**src/rtl/keypad_pkg.sv**
```systemverilog
// Shared constants, FSM state type and helpers for the keypad scanner slice.
package keypad_pkg;

  localparam int NUM_ROWS = 4;
  localparam int NUM_COLS = 3;
  localparam int KEY_W    = NUM_ROWS + NUM_COLS;

  typedef enum logic {
    RELEASED = 1'b0,
    PRESSED  = 1'b1
  } key_state_t;

  localparam logic [KEY_W-1:0] KEY_NONE = '0;

  function automatic logic [3:0] count_ones(input logic [NUM_ROWS*NUM_COLS-1:0] v);
    logic [3:0] n;
    n = '0;
    for (int i = 0; i < NUM_ROWS*NUM_COLS; i++) n = n + 4'(v[i]);
    return n;
  endfunction

endpackage

```
**src/rtl/keypad_scanner_if.sv**
```systemverilog
// Keypad matrix lines plus the committed-key outputs handed to keypad_decoder.
interface keypad_scanner_if;
  import keypad_pkg::*;

  logic [NUM_ROWS-1:0] row_in;
  logic [NUM_COLS-1:0] col_out;
  logic [KEY_W-1:0]    keypad;
  logic                key_valid;
  logic                key_held;
  logic                multi_key;

  modport master (input row_in, output col_out, keypad, key_valid, key_held, multi_key);
  modport slave  (output row_in, input col_out, keypad, key_valid, key_held, multi_key);

endinterface

```
**src/rtl/keypad_row_sync.sv**
```systemverilog
// Two-flop synchronizer for the raw row lines, synchronous active-low clear.
module keypad_row_sync #(
  parameter int WIDTH = 4
) (
  input  logic             clk,
  input  logic             rst_n,
  input  logic [WIDTH-1:0] d,
  output logic [WIDTH-1:0] q
);

  logic [WIDTH-1:0] meta;

  always_ff @(posedge clk) begin
    if (!rst_n) begin
      meta <= '0;
      q    <= '0;
    end else begin
      meta <= d;
      q    <= meta;
    end
  end

endmodule

```
**src/rtl/keypad_scanner.sv**
```systemverilog
// Column-scanning 4x3 keypad front end with frame-based debounce.
// Optional auto-repeat of key_valid when KEYPAD_AUTOREPEAT_EN is defined.
//
// state    | meaning
// RELEASED | no key committed, keypad = KEY_NONE
// PRESSED  | a key is committed and held, keypad = {row, col}
module keypad_scanner
  import keypad_pkg::*;
#(
  parameter int SCAN_DIV        = 4,
  parameter int DEBOUNCE_FRAMES = 3
`ifdef KEYPAD_AUTOREPEAT_EN
  ,
  parameter int REPEAT_FRAMES   = 8
`endif
) (
  input  logic              clk,
  input  logic              rst_n,
  keypad_scanner_if.master  bus
);

  localparam int DW  = (SCAN_DIV > 1) ? $clog2(SCAN_DIV) : 1;
  localparam int DBW = $clog2(DEBOUNCE_FRAMES + 1);

  logic [NUM_ROWS-1:0] row_s;
  logic [DW-1:0]       dwell;
  logic [1:0]          col_idx;
  logic [NUM_ROWS-1:0] cap0, cap1;
  logic                dwell_end, frame_end;

  logic [3:0]          n_contacts;
  logic [KEY_W-1:0]    code, prev_code, keypad_q;
  logic [DBW-1:0]      deb_cnt, deb_nx;
  logic                stable;

  key_state_t          state, state_nx;
  logic                commit, release_key, rep_fire;
  logic                key_valid_q, key_held_q, multi_q;

  keypad_row_sync #(.WIDTH(NUM_ROWS)) u_sync (
    .clk   (clk),
    .rst_n (rst_n),
    .d     (bus.row_in),
    .q     (row_s)
  );

  assign dwell_end = (dwell == DW'(SCAN_DIV - 1));
  assign frame_end = dwell_end && (col_idx == 2'd2);

  always_ff @(posedge clk) begin
    if (!rst_n) begin
      dwell   <= '0;
      col_idx <= '0;
      cap0    <= '0;
      cap1    <= '0;
    end else if (dwell_end) begin
      dwell   <= '0;
      col_idx <= (col_idx == 2'd2) ? 2'd0 : col_idx + 2'd1;
      if (col_idx == 2'd0) cap0 <= row_s;
      if (col_idx == 2'd1) cap1 <= row_s;
    end else begin
      dwell <= dwell + 1'b1;
    end
  end

  // Column 2 is never stored; the frame is judged on the live synchronized rows.
  assign n_contacts = count_ones({row_s, cap1, cap0});

  always_comb begin
    code = KEY_NONE;
    if (n_contacts == 4'd1) begin
      if (cap0 != '0)      code = {cap0, 3'b001};
      else if (cap1 != '0) code = {cap1, 3'b010};
      else                 code = {row_s, 3'b100};
    end
  end

  always_comb begin
    if (code == prev_code)
      deb_nx = (deb_cnt == DBW'(DEBOUNCE_FRAMES)) ? deb_cnt : deb_cnt + 1'b1;
    else
      deb_nx = DBW'(1);
  end

  assign stable = (deb_nx == DBW'(DEBOUNCE_FRAMES));

  always_comb begin
    state_nx    = state;
    commit      = 1'b0;
    release_key = 1'b0;
    case (state)
      RELEASED: begin
        if (frame_end && stable && code != KEY_NONE) begin
          commit   = 1'b1;
          state_nx = PRESSED;
        end
      end
      PRESSED: begin
        if (frame_end && stable) begin
          if (code == KEY_NONE) begin
            release_key = 1'b1;
            state_nx    = RELEASED;
          end else if (code != keypad_q) begin
            commit = 1'b1;
          end
        end
      end
      default: state_nx = RELEASED;
    endcase
  end

`ifdef KEYPAD_AUTOREPEAT_EN
  localparam int RW = $clog2(REPEAT_FRAMES + 1);
  logic [RW-1:0] rep_cnt;

  // Counts frames spent in PRESSED since the last commit.
  assign rep_fire = frame_end && (state == PRESSED) && !commit && !release_key &&
                    (rep_cnt == RW'(REPEAT_FRAMES - 1));

  always_ff @(posedge clk) begin
    if (!rst_n)                    rep_cnt <= '0;
    else if (commit || release_key) rep_cnt <= '0;
    else if (frame_end && state == PRESSED)
      rep_cnt <= rep_fire ? '0 : rep_cnt + 1'b1;
  end
`else
  assign rep_fire = 1'b0;
`endif

  always_ff @(posedge clk) begin
    if (!rst_n) begin
      state       <= RELEASED;
      prev_code   <= KEY_NONE;
      deb_cnt     <= '0;
      multi_q     <= 1'b0;
      keypad_q    <= KEY_NONE;
      key_held_q  <= 1'b0;
      key_valid_q <= 1'b0;
    end else begin
      state       <= state_nx;
      key_valid_q <= commit | rep_fire;
      if (frame_end) begin
        prev_code <= code;
        deb_cnt   <= deb_nx;
        multi_q   <= (n_contacts > 4'd1);
      end
      if (commit) begin
        keypad_q   <= code;
        key_held_q <= 1'b1;
      end else if (release_key) begin
        keypad_q   <= KEY_NONE;
        key_held_q <= 1'b0;
      end
    end
  end

  assign bus.col_out   = NUM_COLS'(1) << col_idx;
  assign bus.keypad    = keypad_q;
  assign bus.key_valid = key_valid_q;
  assign bus.key_held  = key_held_q;
  assign bus.multi_key = multi_q;

endmodule

```
**src/flat_wrapper.sv**
```systemverilog
// flat-port wrapper written by rule: the top's interface ports become plain ports
module keypad_scanner_flat import keypad_pkg::*;
#(
  parameter int SCAN_DIV        = 4,
  parameter int DEBOUNCE_FRAMES = 3

)
  (clk, rst_n, bus_row_in, bus_col_out, bus_keypad, bus_key_valid, bus_key_held, bus_multi_key);
  keypad_scanner_if bus_i ();
  input  logic clk;
  input  logic rst_n;
  input wire logic [$bits(bus_i.row_in)-1:0] bus_row_in;
  output wire logic [$bits(bus_i.col_out)-1:0] bus_col_out;
  output wire logic [$bits(bus_i.keypad)-1:0] bus_keypad;
  output wire logic [$bits(bus_i.key_valid)-1:0] bus_key_valid;
  output wire logic [$bits(bus_i.key_held)-1:0] bus_key_held;
  output wire logic [$bits(bus_i.multi_key)-1:0] bus_multi_key;
  assign bus_i.row_in = bus_row_in;
  assign bus_col_out = bus_i.col_out;
  assign bus_keypad = bus_i.keypad;
  assign bus_key_valid = bus_i.key_valid;
  assign bus_key_held = bus_i.key_held;
  assign bus_multi_key = bus_i.multi_key;
  keypad_scanner #(.SCAN_DIV(SCAN_DIV), .DEBOUNCE_FRAMES(DEBOUNCE_FRAMES)) u_core (.clk(clk), .rst_n(rst_n), .bus(bus_i));
endmodule
```
**config.mk**
```make
export PLATFORM = ihp-sg13g2
export DESIGN_NAME = keypad_scanner_flat
export DESIGN_NICKNAME = d
export VERILOG_FILES = /design/src/rtl/keypad_pkg.sv /design/src/rtl/keypad_scanner_if.sv /design/src/rtl/keypad_row_sync.sv /design/src/rtl/keypad_scanner.sv /design/src/flat_wrapper.sv
export SDC_FILE = /design/constraint.sdc
export NUM_CORES = 1
export LEC_CHECK = 0
export BUFFER_PORTS_ARGS = -buffer_cell sg13g2_buf_2
export CORE_MARGIN = 20
export CORE_UTILIZATION = 40
export DETAILED_ROUTE_END_ITERATION = 10
export PLACE_DENSITY = 0.64
export SLEW_MARGIN = 20
export SYNTH_ARGS = -nofsm -noshare
export SYNTH_HDL_FRONTEND = slang
export SYNTH_SLANG_ARGS = --single-unit
```
**constraint.sdc**
```tcl
create_clock -name clk -period 4.5 [get_ports clk]
set_clock_uncertainty 0.05 [all_clocks]
set_input_delay 0.675 -clock clk [delete_from_list [all_inputs] [get_ports clk]]
set_output_delay 0.675 -clock clk [all_outputs]
set_load 0.1 [all_outputs]
```
Yosys cells after proc, flatten, opt, wreduce, memory -nomap -nowiden

Cells that the tools add are included.

Add/subtract/negate cells: 14
$mul: 0
Divide/modulo/power cells: 0
Order comparisons: 1
Equality and inequality tests: 8
Shifts and indexed selects: 1
Multiplexer cells: 21
Bitwise logic cells: 2
Reduce and logical (&&, ||, !) cells: 12

Operators with widths:

| cell                                               | count |
|---|---|
| adder 4 x 1 -> 4 bit                               | 10 |
| 2-to-1 mux 7 bit                                   | 5 |
| 2-to-1 mux 1 bit                                   | 11 |
| == test 2 bit, second input constant               | 4 |
| nonzero test 4 bit                                 | 2 |
| == test 7 bit                                      | 1 |
| zero test 7 bit                                    | 1 |
| inequality test 7 bit                              | 1 |
| nonzero test 7 bit                                 | 1 |
| adder 2 x 1 -> 2 bit, second input constant        | 3 |
| 2-to-1 mux 2 bit                                   | 3 |
| == test 4 x 1 -> 1 bit, second input constant      | 1 |
| > comparator 4 x 1 -> 1 bit, second input constant | 1 |
| one-hot mux 1 bit (2 select lines)                 | 2 |
| AND reduction 2 bit                                | 2 |
| logical AND 1 bit                                  | 3 |
| left shift 1 x 2 -> 3 bit, first input constant    | 1 |
| adder 1 x 1 -> 2 bit                               | 1 |
| == test 2 x 1 -> 1 bit, second input constant      | 1 |
| zero test 2 bit                                    | 1 |
| inverter 1 bit                                     | 2 |
| nonzero test 2 bit                                 | 1 |
| OR reduction 2 bit                                 | 1 |

Register bits after elaboration: 40
Latch bits: 0
RAM bits: 0
ROM bits: 0
Bits of input ports: 6
Output and inout bits: 13
Word-level logic and storage cells: 72
Memories: 0

Longest topological paths before layout

Gate-level depths: netlist of run 1.

Depth in word-level cells: 21
Depth in mapped cells: 14
Mapped depth without buffers: 10

Hierarchy

From an unflattened synthesis of run 1, not the netlist that was laid out.

Cell total of the unflattened synthesis: 300
Area, all modules: 4,506.8 um2

Modules (own cells, without submodules):

| module          | times used | cells an instance | area an instance (um2) | sequential area each (um2) |
|---|---|---|---|---|
| keypad_scanner  | 1          | 283               | 4,035.1                | 1,567.6 |
| keypad_row_sync | 1          | 17                | 471.7                  | 391.9 |

Worst setup path before layout of run 1

Ideal clock, no wire load.

Path type: reg-to-reg
From: register u_core.cap0[1]
To: register u_core.keypad_q[3] (netlist: u_core.bus.keypad[3])
Library setup time: 0.129 ns
Arrival: 1.868 ns
Data required time: 4.321 ns
Path slack: 2.453 ns
Stages on the path, launching flop included: 14
Path buffers: 3
Clock period less this slack: 2.047 ns
Cell sequence: dfrbpq_1 buf_16 xnor2_1 xnor2_1 xnor2_1 xnor2_1 mux2_2 a21oi_2 buf_8 a22oi_1 nor4_2 nand4_1 buf_4 o21ai_1

Cells in the longest elaborated chain, start to end: 21
Elaborated cells between the ends (all ways): 33
Classes of those cells: add/sub (11); eq/ne (4); mux (12); reduce/logical (6)

RTL lines:

| item                                                   | RTL line                                   | RTL |
|---|---|---|
| start: declaration                                     | keypad_scanner.sv:28                       | `logic [NUM_ROWS-1:0] cap0, cap1;` |
| start signal: assignment                               | keypad_scanner.sv:59                       | `if (col_idx == 2'd0) cap0 <= row_s;` |
| adder 1 x 1 -> 2 bit                                   | keypad_pkg.sv:18                           | `for (int i = 0; i < NUM_ROWS*NUM_COLS; i++) n = n + 4'(v[i]);` |
| adder 4 x 1 -> 4 bit (10 in series)                    | keypad_pkg.sv:18                           |  |
| == test 4 x 1 -> 1 bit                                 | keypad_scanner.sv:71                       | `if (n_contacts == 4'd1) begin` |
| 2-to-1 mux 7 bit *                                     | keypad_scanner.sv:71                       |  |
| == test 7 bit                                          | keypad_scanner.sv:79                       | `if (code == prev_code)` |
| 2-to-1 mux 2 bit                                       | keypad_scanner.sv:79                       |  |
| == test 2 bit                                          | keypad_scanner.sv:85                       | `assign stable = (deb_nx == DBW'(DEBOUNCE_FRAMES));` |
| logical AND 1 bit                                      | keypad_scanner.sv:93, keypad_scanner.sv:99 |  |
| logical AND 1 bit                                      | keypad_scanner.sv:93                       | `if (frame_end && stable && code != KEY_NONE) begin` |
| 2-to-1 mux 1 bit                                       | keypad_scanner.sv:93                       |  |
| one-hot mux 1 bit (2 select lines)                     | keypad_scanner.sv:91                       | `case (state)` |
| 2-to-1 mux 7 bit or nonzero test 2 bit (tied branches) | -                                          |  |
| end signal: assignment                                 | keypad_scanner.sv:148                      | `keypad_q <= code;` |
| end: declaration                                       | keypad_scanner.sv:32                       | `logic [KEY_W-1:0] code, prev_code, keypad_q;` |

Mark *: on every way between the ends. The rest lies on a longest branch, timed or not.
A chain may end at the register's enable or synchronous reset.

Final worst setup path of run 1

From: register u_core.u_sync.q[0]
To: register u_core.keypad_q[1] (netlist: u_core.bus.keypad[1])

Cells in the longest elaborated chain, start to end: 14
Elaborated cells between the ends (all ways): 26
Classes of those cells: add/sub (4); eq/ne (4); mux (13); reduce/logical (5)

RTL lines:

| item                                                   | RTL line                                   | RTL |
|---|---|---|
| start: declaration                                     | keypad_row_sync.sv:8                       | `output logic [WIDTH-1:0] q` |
| start signal: assignment                               | keypad_row_sync.sv:19                      | `q <= meta;` |
| adder 4 x 1 -> 4 bit (4 in series)                     | keypad_pkg.sv:18                           |  |
| == test 4 x 1 -> 1 bit                                 | keypad_scanner.sv:71                       |  |
| 2-to-1 mux 7 bit *                                     | keypad_scanner.sv:71                       |  |
| == test 7 bit                                          | keypad_scanner.sv:79                       |  |
| 2-to-1 mux 2 bit                                       | keypad_scanner.sv:79                       |  |
| == test 2 bit                                          | keypad_scanner.sv:85                       |  |
| logical AND 1 bit                                      | keypad_scanner.sv:93, keypad_scanner.sv:99 |  |
| logical AND 1 bit                                      | keypad_scanner.sv:93                       |  |
| 2-to-1 mux 1 bit                                       | keypad_scanner.sv:93                       |  |
| one-hot mux 1 bit (2 select lines)                     | keypad_scanner.sv:91                       |  |
| 2-to-1 mux 7 bit or nonzero test 2 bit (tied branches) | -                                          |  |

Marked as above.

==> reports/results.ini, run 1 <==
[die]
core_area_um2 = 10800
ios = 19
rows = 27
die_w_um = 146
taps = 0
dieArea_um2 = 21300
fp.dieH_um = 146
initial_core_util = 0.416

[critical_path]
rr_endpoint = u_core.bus.keypad[1]
timing.rr.start = u_core.u_sync.q[0]
path_common_cell = xnor2_1
worstPathArrival_ps = 2690
cpPeakStageDelay_ps = 420
cp-start-kind = flop
cp_data_required_time_ps = 4530
r2r_setup_slack_ps = 1840
ff2ff_path_depth = 11
crit_family = XOR/XNOR gates
path_buf_inv = 1
endpoint = u_core.bus.keypad[1]
crit_path_start = u_core.u_sync.q[0]
worst-path-stages = 11
path_cells = xnor2_1 > xnor2_1 > xnor2_1 > xnor2_1 > mux2_2 > a21oi_2 > buf_1 > a22oi_1 > nor4_2 > nand4_1 > o21ai_1
crit_path_end_kind = flop
cp_slowest_cell = nand4_1
path_class = flop to flop
path_max_fanout = 8

[logic_synthesis]
ys_top_cells_by_area = dfrbpq_1 44%, o21ai_1 6.9%, a21oi_1 6.7%
yosys_warnings = 1
ys_types = 32
yosysSeqAreaShare = 0.437
synth_top_area_share = 0.437
yosys.area.top_type = dfrbpq_1
synth-simple-area-share = 0.237
synth.avg_cell_area_um2 = 15.0
synthMuxAreaShare = 0.0133
synth_comb_area_leader = simple AND/OR/NAND/NOR gates
synth_xor_area_frac = 0.0453
synth_seq_cells = 40
syn_area_um2 = 4490
postSynthCellCount = 299
synth_compound_area_frac = 0.203

[grt]
grt_pass1_wl_um = 12500
antenna_found_initial = 0
grt_pass1_vias = 2101
track_usage = 0.0510
overflow = 0
grt_start_max_net_pins = 9

[placed_design]
place_congestion = 0.479
placed_area_um2 = 4830
dp_hpwl_um = 5850
port_buffers = 18
pre_cts_ws_ps = 1880

[cts]
cts_tree = built
cts.sinks = 40
numCtsBuffers = 9
path_clk_slew_ps = 40
cts-root-buf = buf_4
h-tree-depth = 3
cts_resized = 0
clockBufferDepth = 2
cts_setup_buffers = 0
cts_hold_buffers = 0
worstSkewPairLatency_ps = 230

[timing]
max_clock_freq_ghz = 0.376
relSlewSlack = 0.822
drv_slew = 0
setup_viol = 0
setup_slack_ps = 1840
rsz0062_at_grt = false
worst_pin_slew_ps = 447
period_needed_ps = 2660
hold_viol_final = 0
period_share = 0.591
drv_fanout = 0
tns_ps = 0

[finish]
area.growth.synth_to_final_pct = 10.6
insertedDiodeCount = 0
nNetsFinal = 370
post-route-util = 0.461
stdcell_area_um2 = 4960
drive_gt1_frac = 0.0939

[route]
num_vias = 2133
wl_metal4_um = 137
drc = 0
dr.pass1.iters = 4
dr_wl_metal3_um = 3430
drt_wl_total_um = 7700
wl_metal2_um = 4130
wl_per_cell_um = 21.3
avgViaCountPerCell = 5.89
drt_iter0_markers = 124
ant_nets = 0

[power_and_ir_drop]
vdd_drop_max_mv = 0.991
p_sw_uw = 116
combinationalPowerShare = 0.077
powerDensity_nw_per_um2 = 140
leakagePower_nw = 373
internal_power_uw = 578
pwr-share-seq = 0.705
pwr-share-clk = 0.218
switching_share = 0.167
power_uw = 694

[run_status]
status = finished clean

[job]
maxCapViolCount = 0

[min_path]
hp-start = u_core.u_sync.meta[1]
hold_path.class = flop to flop

[flip-flops by register name, summed over array words and instances, names as in the netlist]
signal and count:
u_core.cap0 4, u_core.bus.multi_key 1, u_core.deb_cnt 2, u_core.state 1
u_core.col_idx 2, u_core.u_sync.q 4, u_core.bus.key_held 1, u_core.prev_code 7
u_core.bus.keypad 7, u_core.cap1 4, u_core.bus.key_valid 1, u_core.dwell 2
u_core.u_sync.meta 4
[through the flow]
step                std cells  hold slack [ps]
CTS                       362              210
global placement          353              201
finish                    362              211
detailed placement        353              201
floorplan                 338              199
global route              362              217
[power groups by stage]
stage	combinational, mW	clock [mW]	sequential (mW)
floorplan	0.0449	0	0.494
global placement	0.0524	0	0.495
detailed placement	0.0525	0	0.495
CTS	0.0528	0.157	0.489
global route	0.0587	0.170	0.489
finish	0.0533	0.151	0.490
[area by class of cell]
class	count	area [um2]
fill	690	5810
multi-input combinational	226	2240
sequential	40	1960
tie	40	290
timing repair buffer	32	265
clock buffer	9	131
inverter	15	81.6
[cells by family after synthesis]
group	Yosys count
AO/OA/AOI/OAI	91
buffers and inverters	32
multiplexers	3
AND/OR/NAND/NOR	118
other	1
XOR/XNOR	14
flip-flops	40
[how the worst min path moves through the flow]
stage                               to  slack, ps  cells after the start
floorplan           u_core.u_sync.q[0]        200                      1
global placement    u_core.u_sync.q[3]        200                      1
detailed placement  u_core.u_sync.q[1]        200                      1
CTS                 u_core.u_sync.q[1]        210                      1
global route        u_core.u_sync.q[1]        220                      1
finish              u_core.u_sync.q[1]        210                      1
[routing by layer]
metal | up-vias | global-route usage | share of wire
Metal1 | 1157 | - | -
Metal2 | 950 | 0.129 | 0.54
Metal3 | 26 | 0.0805 | 0.45
Metal4 | 0 | 0 | 0.018
Metal5 | - | 0 | 0
[placed cells by master, fill, tap and decap left out]
master	n
a21o_1	8
buf_2	18
buf_1	14
a22oi_1	8
a21oi_1	33
nand4_1	5
tiehi	40
nor2b_1	6
inv_1	15
or2_1	3
or2_2	1
and3_1	2
a221oi_1	7
a21oi_2	1
and2_1	15
or4_1	3
mux2_2	3
nand3b_1	3
xnor2_1	14
or3_1	3
dfrbpq_1	40
nand2_1	17
nand3_1	4
and4_1	1
nor2_1	36
o21ai_1	34
buf_4	9
nor4_2	2
nor3_1	6
nand2b_1	11
[Yosys cell counts (all sizes together)]
master	number
xnor2	14
nand2b	11
nor2b	6
tiehi	1
and2	15
nand2	17
a221oi	7
mux2	3
o21ai	34
or2	4
or4	3
or3	3
a21o	8
nor4	2
dfrbpq	40
and3	2
a21oi	34
a22oi	8
nand3b	3
nand4	5
nor3	6
inv	15
and4	1
buf	17
nor2	36
nand3	4
Power figures use the tool's default switching activity.
==> run 2, diff against run 1 <==
==> constraint.sdc (replaced) <==
create_clock -name clk -period 2.8 [get_ports clk]
set_clock_uncertainty 0.05 [all_clocks]
set_input_delay 0.42 -clock clk [delete_from_list [all_inputs] [get_ports clk]]
set_output_delay 0.42 -clock clk [all_outputs]
set_load 0.1 [all_outputs]
==> reports/results.ini, run 2 (synthesized netlist as in run 1, its figures left out) <==
[run_status]
status = finished clean

[finish]
drive_gt1_frac = 0.0939
multi_input_area_um2 = 2240
mostFrequentLayoutCells = 40 x dfrbpq_1, 40 x tiehi, 36 x nor2_1
area.growth.synth_to_final_pct = 10.6
insertedDiodeCount = 0
post-route-util = 0.461
seqCellArea_um2 = 1960
fin_cells = 362
nNetsFinal = 370
fillers = 671
stdcell_area_um2 = 4960

[cts]
cts_tree = built
cts_hold_buffers = 0
path_clk_slew_ps = 40
cts_resized = 0
worstSkewPairLatency_ps = 220
cts_setup_buffers = 0
cts-root-buf = buf_4
h-tree-depth = 3
cts.sinks = 40
numCtsBuffers = 9
clockBufferDepth = 2

[timing]
setup_slack_ps = 264
max_clock_freq_ghz = 0.394
period_share = 0.906
drv_fanout = 0
hold_viol_final = 0
worst_pin_slew_ps = 461
drv_slew = 0
rsz0062_at_grt = false
relSlewSlack = 0.816
setup_viol = 0
tns_ps = 0
period_needed_ps = 2540
whs_ps = 212

[grt]
grt_start_max_net_pins = 9
grt_pass1_wl_um = 12500
grt_pass1_vias = 2016
track_usage = 0.0514
overflow = 0
antenna_found_initial = 0

[placed_design]
dp.cells = 353
placed_area_um2 = 4830
port_buffers = 18
place_congestion = 0.479
dp_hpwl_um = 6110
pre_cts_ws_ps = 300

[die]
ios = 19
die_w_um = 146
fp.dieH_um = 146
rows = 27
core_area_um2 = 10800
dieArea_um2 = 21300
taps = 0
initial_core_util = 0.416

[route]
drt_wl_total_um = 7730
wl_per_cell_um = 21.4
avgViaCountPerCell = 5.92
ant_nets = 0
drt_iter0_markers = 129
drc = 0
num_vias = 2144
dr.pass1.iters = 4

[power_and_ir_drop]
leakagePower_nw = 378
powerDensity_nw_per_um2 = 223
power_mw = 1.11
vdd_drop_max_mv = 1.54

[critical_path]
path_class = flop to flop
crit_family = XOR/XNOR gates
path_cells = xnor2_1 > xnor2_1 > xnor2_1 > xnor2_1 > mux2_2 > a221oi_1 > xnor2_1 > nand3_1 > nand4_1 > o21ai_1
path_max_fanout = 8
cp-start-kind = flop
cp_slowest_cell = nand4_1
crit_path_end_kind = flop
cp_data_required_time_ps = 2820
path_buf_inv = 0
worstPathArrival_ps = 2560
path_common_cell = xnor2_1
cpPeakStageDelay_ps = 410

[job]
maxCapViolCount = 0

[min_path]
hold_path.class = flop to flop

[run 2: cell counts in the layout (fill, tap and decap cells not counted)]
No cell type changed its count.
[run 2: cell type report]
type	count	share of cell area
Tie cell	40	0.0585
Sequential cell	40	0.395
Multi-Input combinational cell	226	0.451
Timing Repair Buffer	32	0.0534
Clock buffer	9	0.0263
Inverter	15	0.0164
[run 2: worst paths after layout]
| kind | startpoint | end | slack (ps) | cells past startpoint |
|---|---|---|---|---|
| max reg2reg | u_core.u_sync.q[0] | u_core.bus.keypad[5] | 260 | 10 |
| max | u_core.u_sync.q[0] | u_core.bus.keypad[5] | 260 | 10 |
| min | u_core.u_sync.meta[3] | u_core.u_sync.q[3] | 210 | 1 |
| min reg2reg | u_core.u_sync.meta[3] | u_core.u_sync.q[3] | 210 | 1 |
[run 2: worst register-to-register path: stages (launching register included)]
cell,delay (ps)
dfrbpq_1,240
xnor2_1,120
xnor2_1,150
xnor2_1,180
xnor2_1,270
mux2_2,260
a221oi_1,290
xnor2_1,140
nand3_1,80
nand4_1,420
o21ai_1,180
[run 2: layer usage]
metal	up-vias	wire [um]	global-route usage
Metal1	1154	-	-
Metal2	943	3950	0.129
Metal3	47	3470	0.0822
Metal4	0	310	0
Metal5	-	0	0
[run 2: report_power, final]
group,switching (mW),internal [mW]
sequential,0.00557,0.781
combinational,0.0557,0.0301
clock,0.117,0.118
total,0.178,0.929
==> run 3, diff against run 2 <==
==> constraint.sdc (replaced) <==
create_clock -name clk -period 2.4 [get_ports clk]
set_clock_uncertainty 0.05 [all_clocks]
set_input_delay 0.36 -clock clk [delete_from_list [all_inputs] [get_ports clk]]
set_output_delay 0.36 -clock clk [all_outputs]
set_load 0.1 [all_outputs]
==> reports/results.ini, run 3 (synthesized netlist as in run 1, its figures left out) <==
[die]
rows = 27
ios = 19
fp.dieH_um = 146
core_area_um2 = 10800
taps = 0
initial_core_util = 0.416
dieArea_um2 = 21300
die_w_um = 146

[cts]
worstSkewPairLatency_ps = 230
cts.sinks = 40
path_clk_slew_ps = 40
numCtsBuffers = 9
cts_hold_buffers = 0
clockBufferDepth = 2
cts-root-buf = buf_4
h-tree-depth = 3
cts_tree = built

[timing]
drv_slew = 0
max_clock_freq_ghz = 0.444
whs_ps = 209
relSlewSlack = 0.885
hold_viol_final = 0
drv_fanout = 0
period_share = 0.939
setup_viol = 0
worst_pin_slew_ps = 289
period_needed_ps = 2250

[min_path]
min_delay_path_depth = 1
hold_path.class = flop to flop
hp-start = u_core.u_sync.meta[0]
hold_end = u_core.u_sync.q[0]

[critical_path]
path_buf_inv = 1
cpPeakStageDelay_ps = 310
r2r_setup_slack_ps = 150
worst-path-stages = 11
worstPathArrival_ps = 2300
cp_slowest_cell = and4_2
path_class = flop to flop
rr_endpoint = u_core.bus.keypad[6]
path_common_cell = xnor2_1
crit_path_start = u_core.u_sync.q[0]
path_cells = xnor2_1 > xnor2_1 > xnor2_1 > xnor2_1 > buf_1 > a21oi_1 > o21ai_1 > a221oi_1 > and4_2 > o21ai_1 > o21ai_1
timing.rr.start = u_core.u_sync.q[0]
cp-start-kind = flop
path_max_fanout = 7
ff2ff_path_depth = 11
cp_data_required_time_ps = 2450
crit_family = compound AO/OA/AOI/OAI gates
crit_path_end_kind = flop

[route]
dr.pass1.iters = 4
ant_nets = 0
num_vias = 2170
avgViaCountPerCell = 5.86
drc = 0
drt_iter0_markers = 114
drt_wl_total_um = 8150
wl_per_cell_um = 22.0

[placed_design]
port_buffers = 18
place_congestion = 0.487
dp_hpwl_um = 6360

[finish]
insertedDiodeCount = 0
multi_input_area_um2 = 2240
post-route-util = 0.467
area.growth.synth_to_final_pct = 12.1
nNetsFinal = 378
fillers = 679
drive_gt1_frac = 0.0973
mostFrequentLayoutCells = 40 x dfrbpq_1, 40 x tiehi, 36 x nor2_1
seqCellArea_um2 = 1960

[power_and_ir_drop]
vdd_drop_max_mv = 1.88
leakagePower_nw = 371
powerDensity_nw_per_um2 = 259

[run_status]
status = finished clean

[grt]
antenna_found_initial = 0
track_usage = 0.0554
grt_pass1_wl_um = 13500
grt_start_max_net_pins = 9
grt_pass1_vias = 2169
overflow = 0

[job]
maxCapViolCount = 0

[run 3: how the worst max path moves through the flow]
| stage | endpoint | slack (ps) |
|---|---|---|
| after CTS | u_core.bus.keypad[6] | 210 |
| after global routing | u_core.bus.keypad[3] | -20 |
| after global placement | u_core.bus.keypad[3] | 80 |
| after floorplan | u_core.bus.keypad[3] | 350 |
| final | u_core.bus.keypad[6] | 150 |
| after detailed placement | u_core.bus.keypad[4] | -5 |
[run 3: worst reg2reg max path, stage by stage (launching register included)]
cell	delay, ps
dfrbpq_1	240
xnor2_1	120
xnor2_1	170
xnor2_1	170
xnor2_1	150
buf_1	130
a21oi_1	210
o21ai_1	190
a221oi_1	250
and4_2	310
o21ai_1	90
o21ai_1	40
[run 3: repair_timing]
action,in CTS,in global routing
resized for setup,0,1
setup buffers,1,0
pin swaps,1,0
cloned,0,0
setup endpoints to repair,6,4
[run 3: power breakdown]
part | total (mW) | internal [mW] | switching, mW
clock | 0.281 | 0.137 | 0.143
combinational | 0.103 | 0.0359 | 0.0670
sequential | 0.918 | 0.911 | 0.00684
[run 3: final cells by class]
class / count / share of cell area
sequential: 40 / 0.389
clock buffer: 9 / 0.0260
inverter: 15 / 0.0162
multi-input combinational: 226 / 0.445
tie: 40 / 0.0577
timing repair buffer: 40 / 0.0656
[run 3: metal layers]
layer	routed length, um	vias up	GRT usage	part of all wire
Metal3	3580	38	0.0882	0.44
Metal4	210	0	0	0.026
Metal2	4360	962	0.140	0.53
Metal5	0	-	0	0
Metal1	-	1170	-	-
[run 3: per-stage QoR]
step | power [mW] | instance area (um2) | setup TNS, ps | std cells | setup slack (ps)
3_3_place_gp | 1.03 | 4880 | 0 | 360 | 84.2
5_1_grt | 1.35 | 5030 | -78.4 | 370 | -19.7
3_5_place_dp | 1.03 | 4880 | -5.11 | 360 | -5.11
4_1_cts | 1.31 | 5030 | 0 | 370 | 208
2_1_floorplan | 1.01 | 4770 | 0 | 338 | 353
6_report | 1.30 | 5030 | 0 | 370 | 146
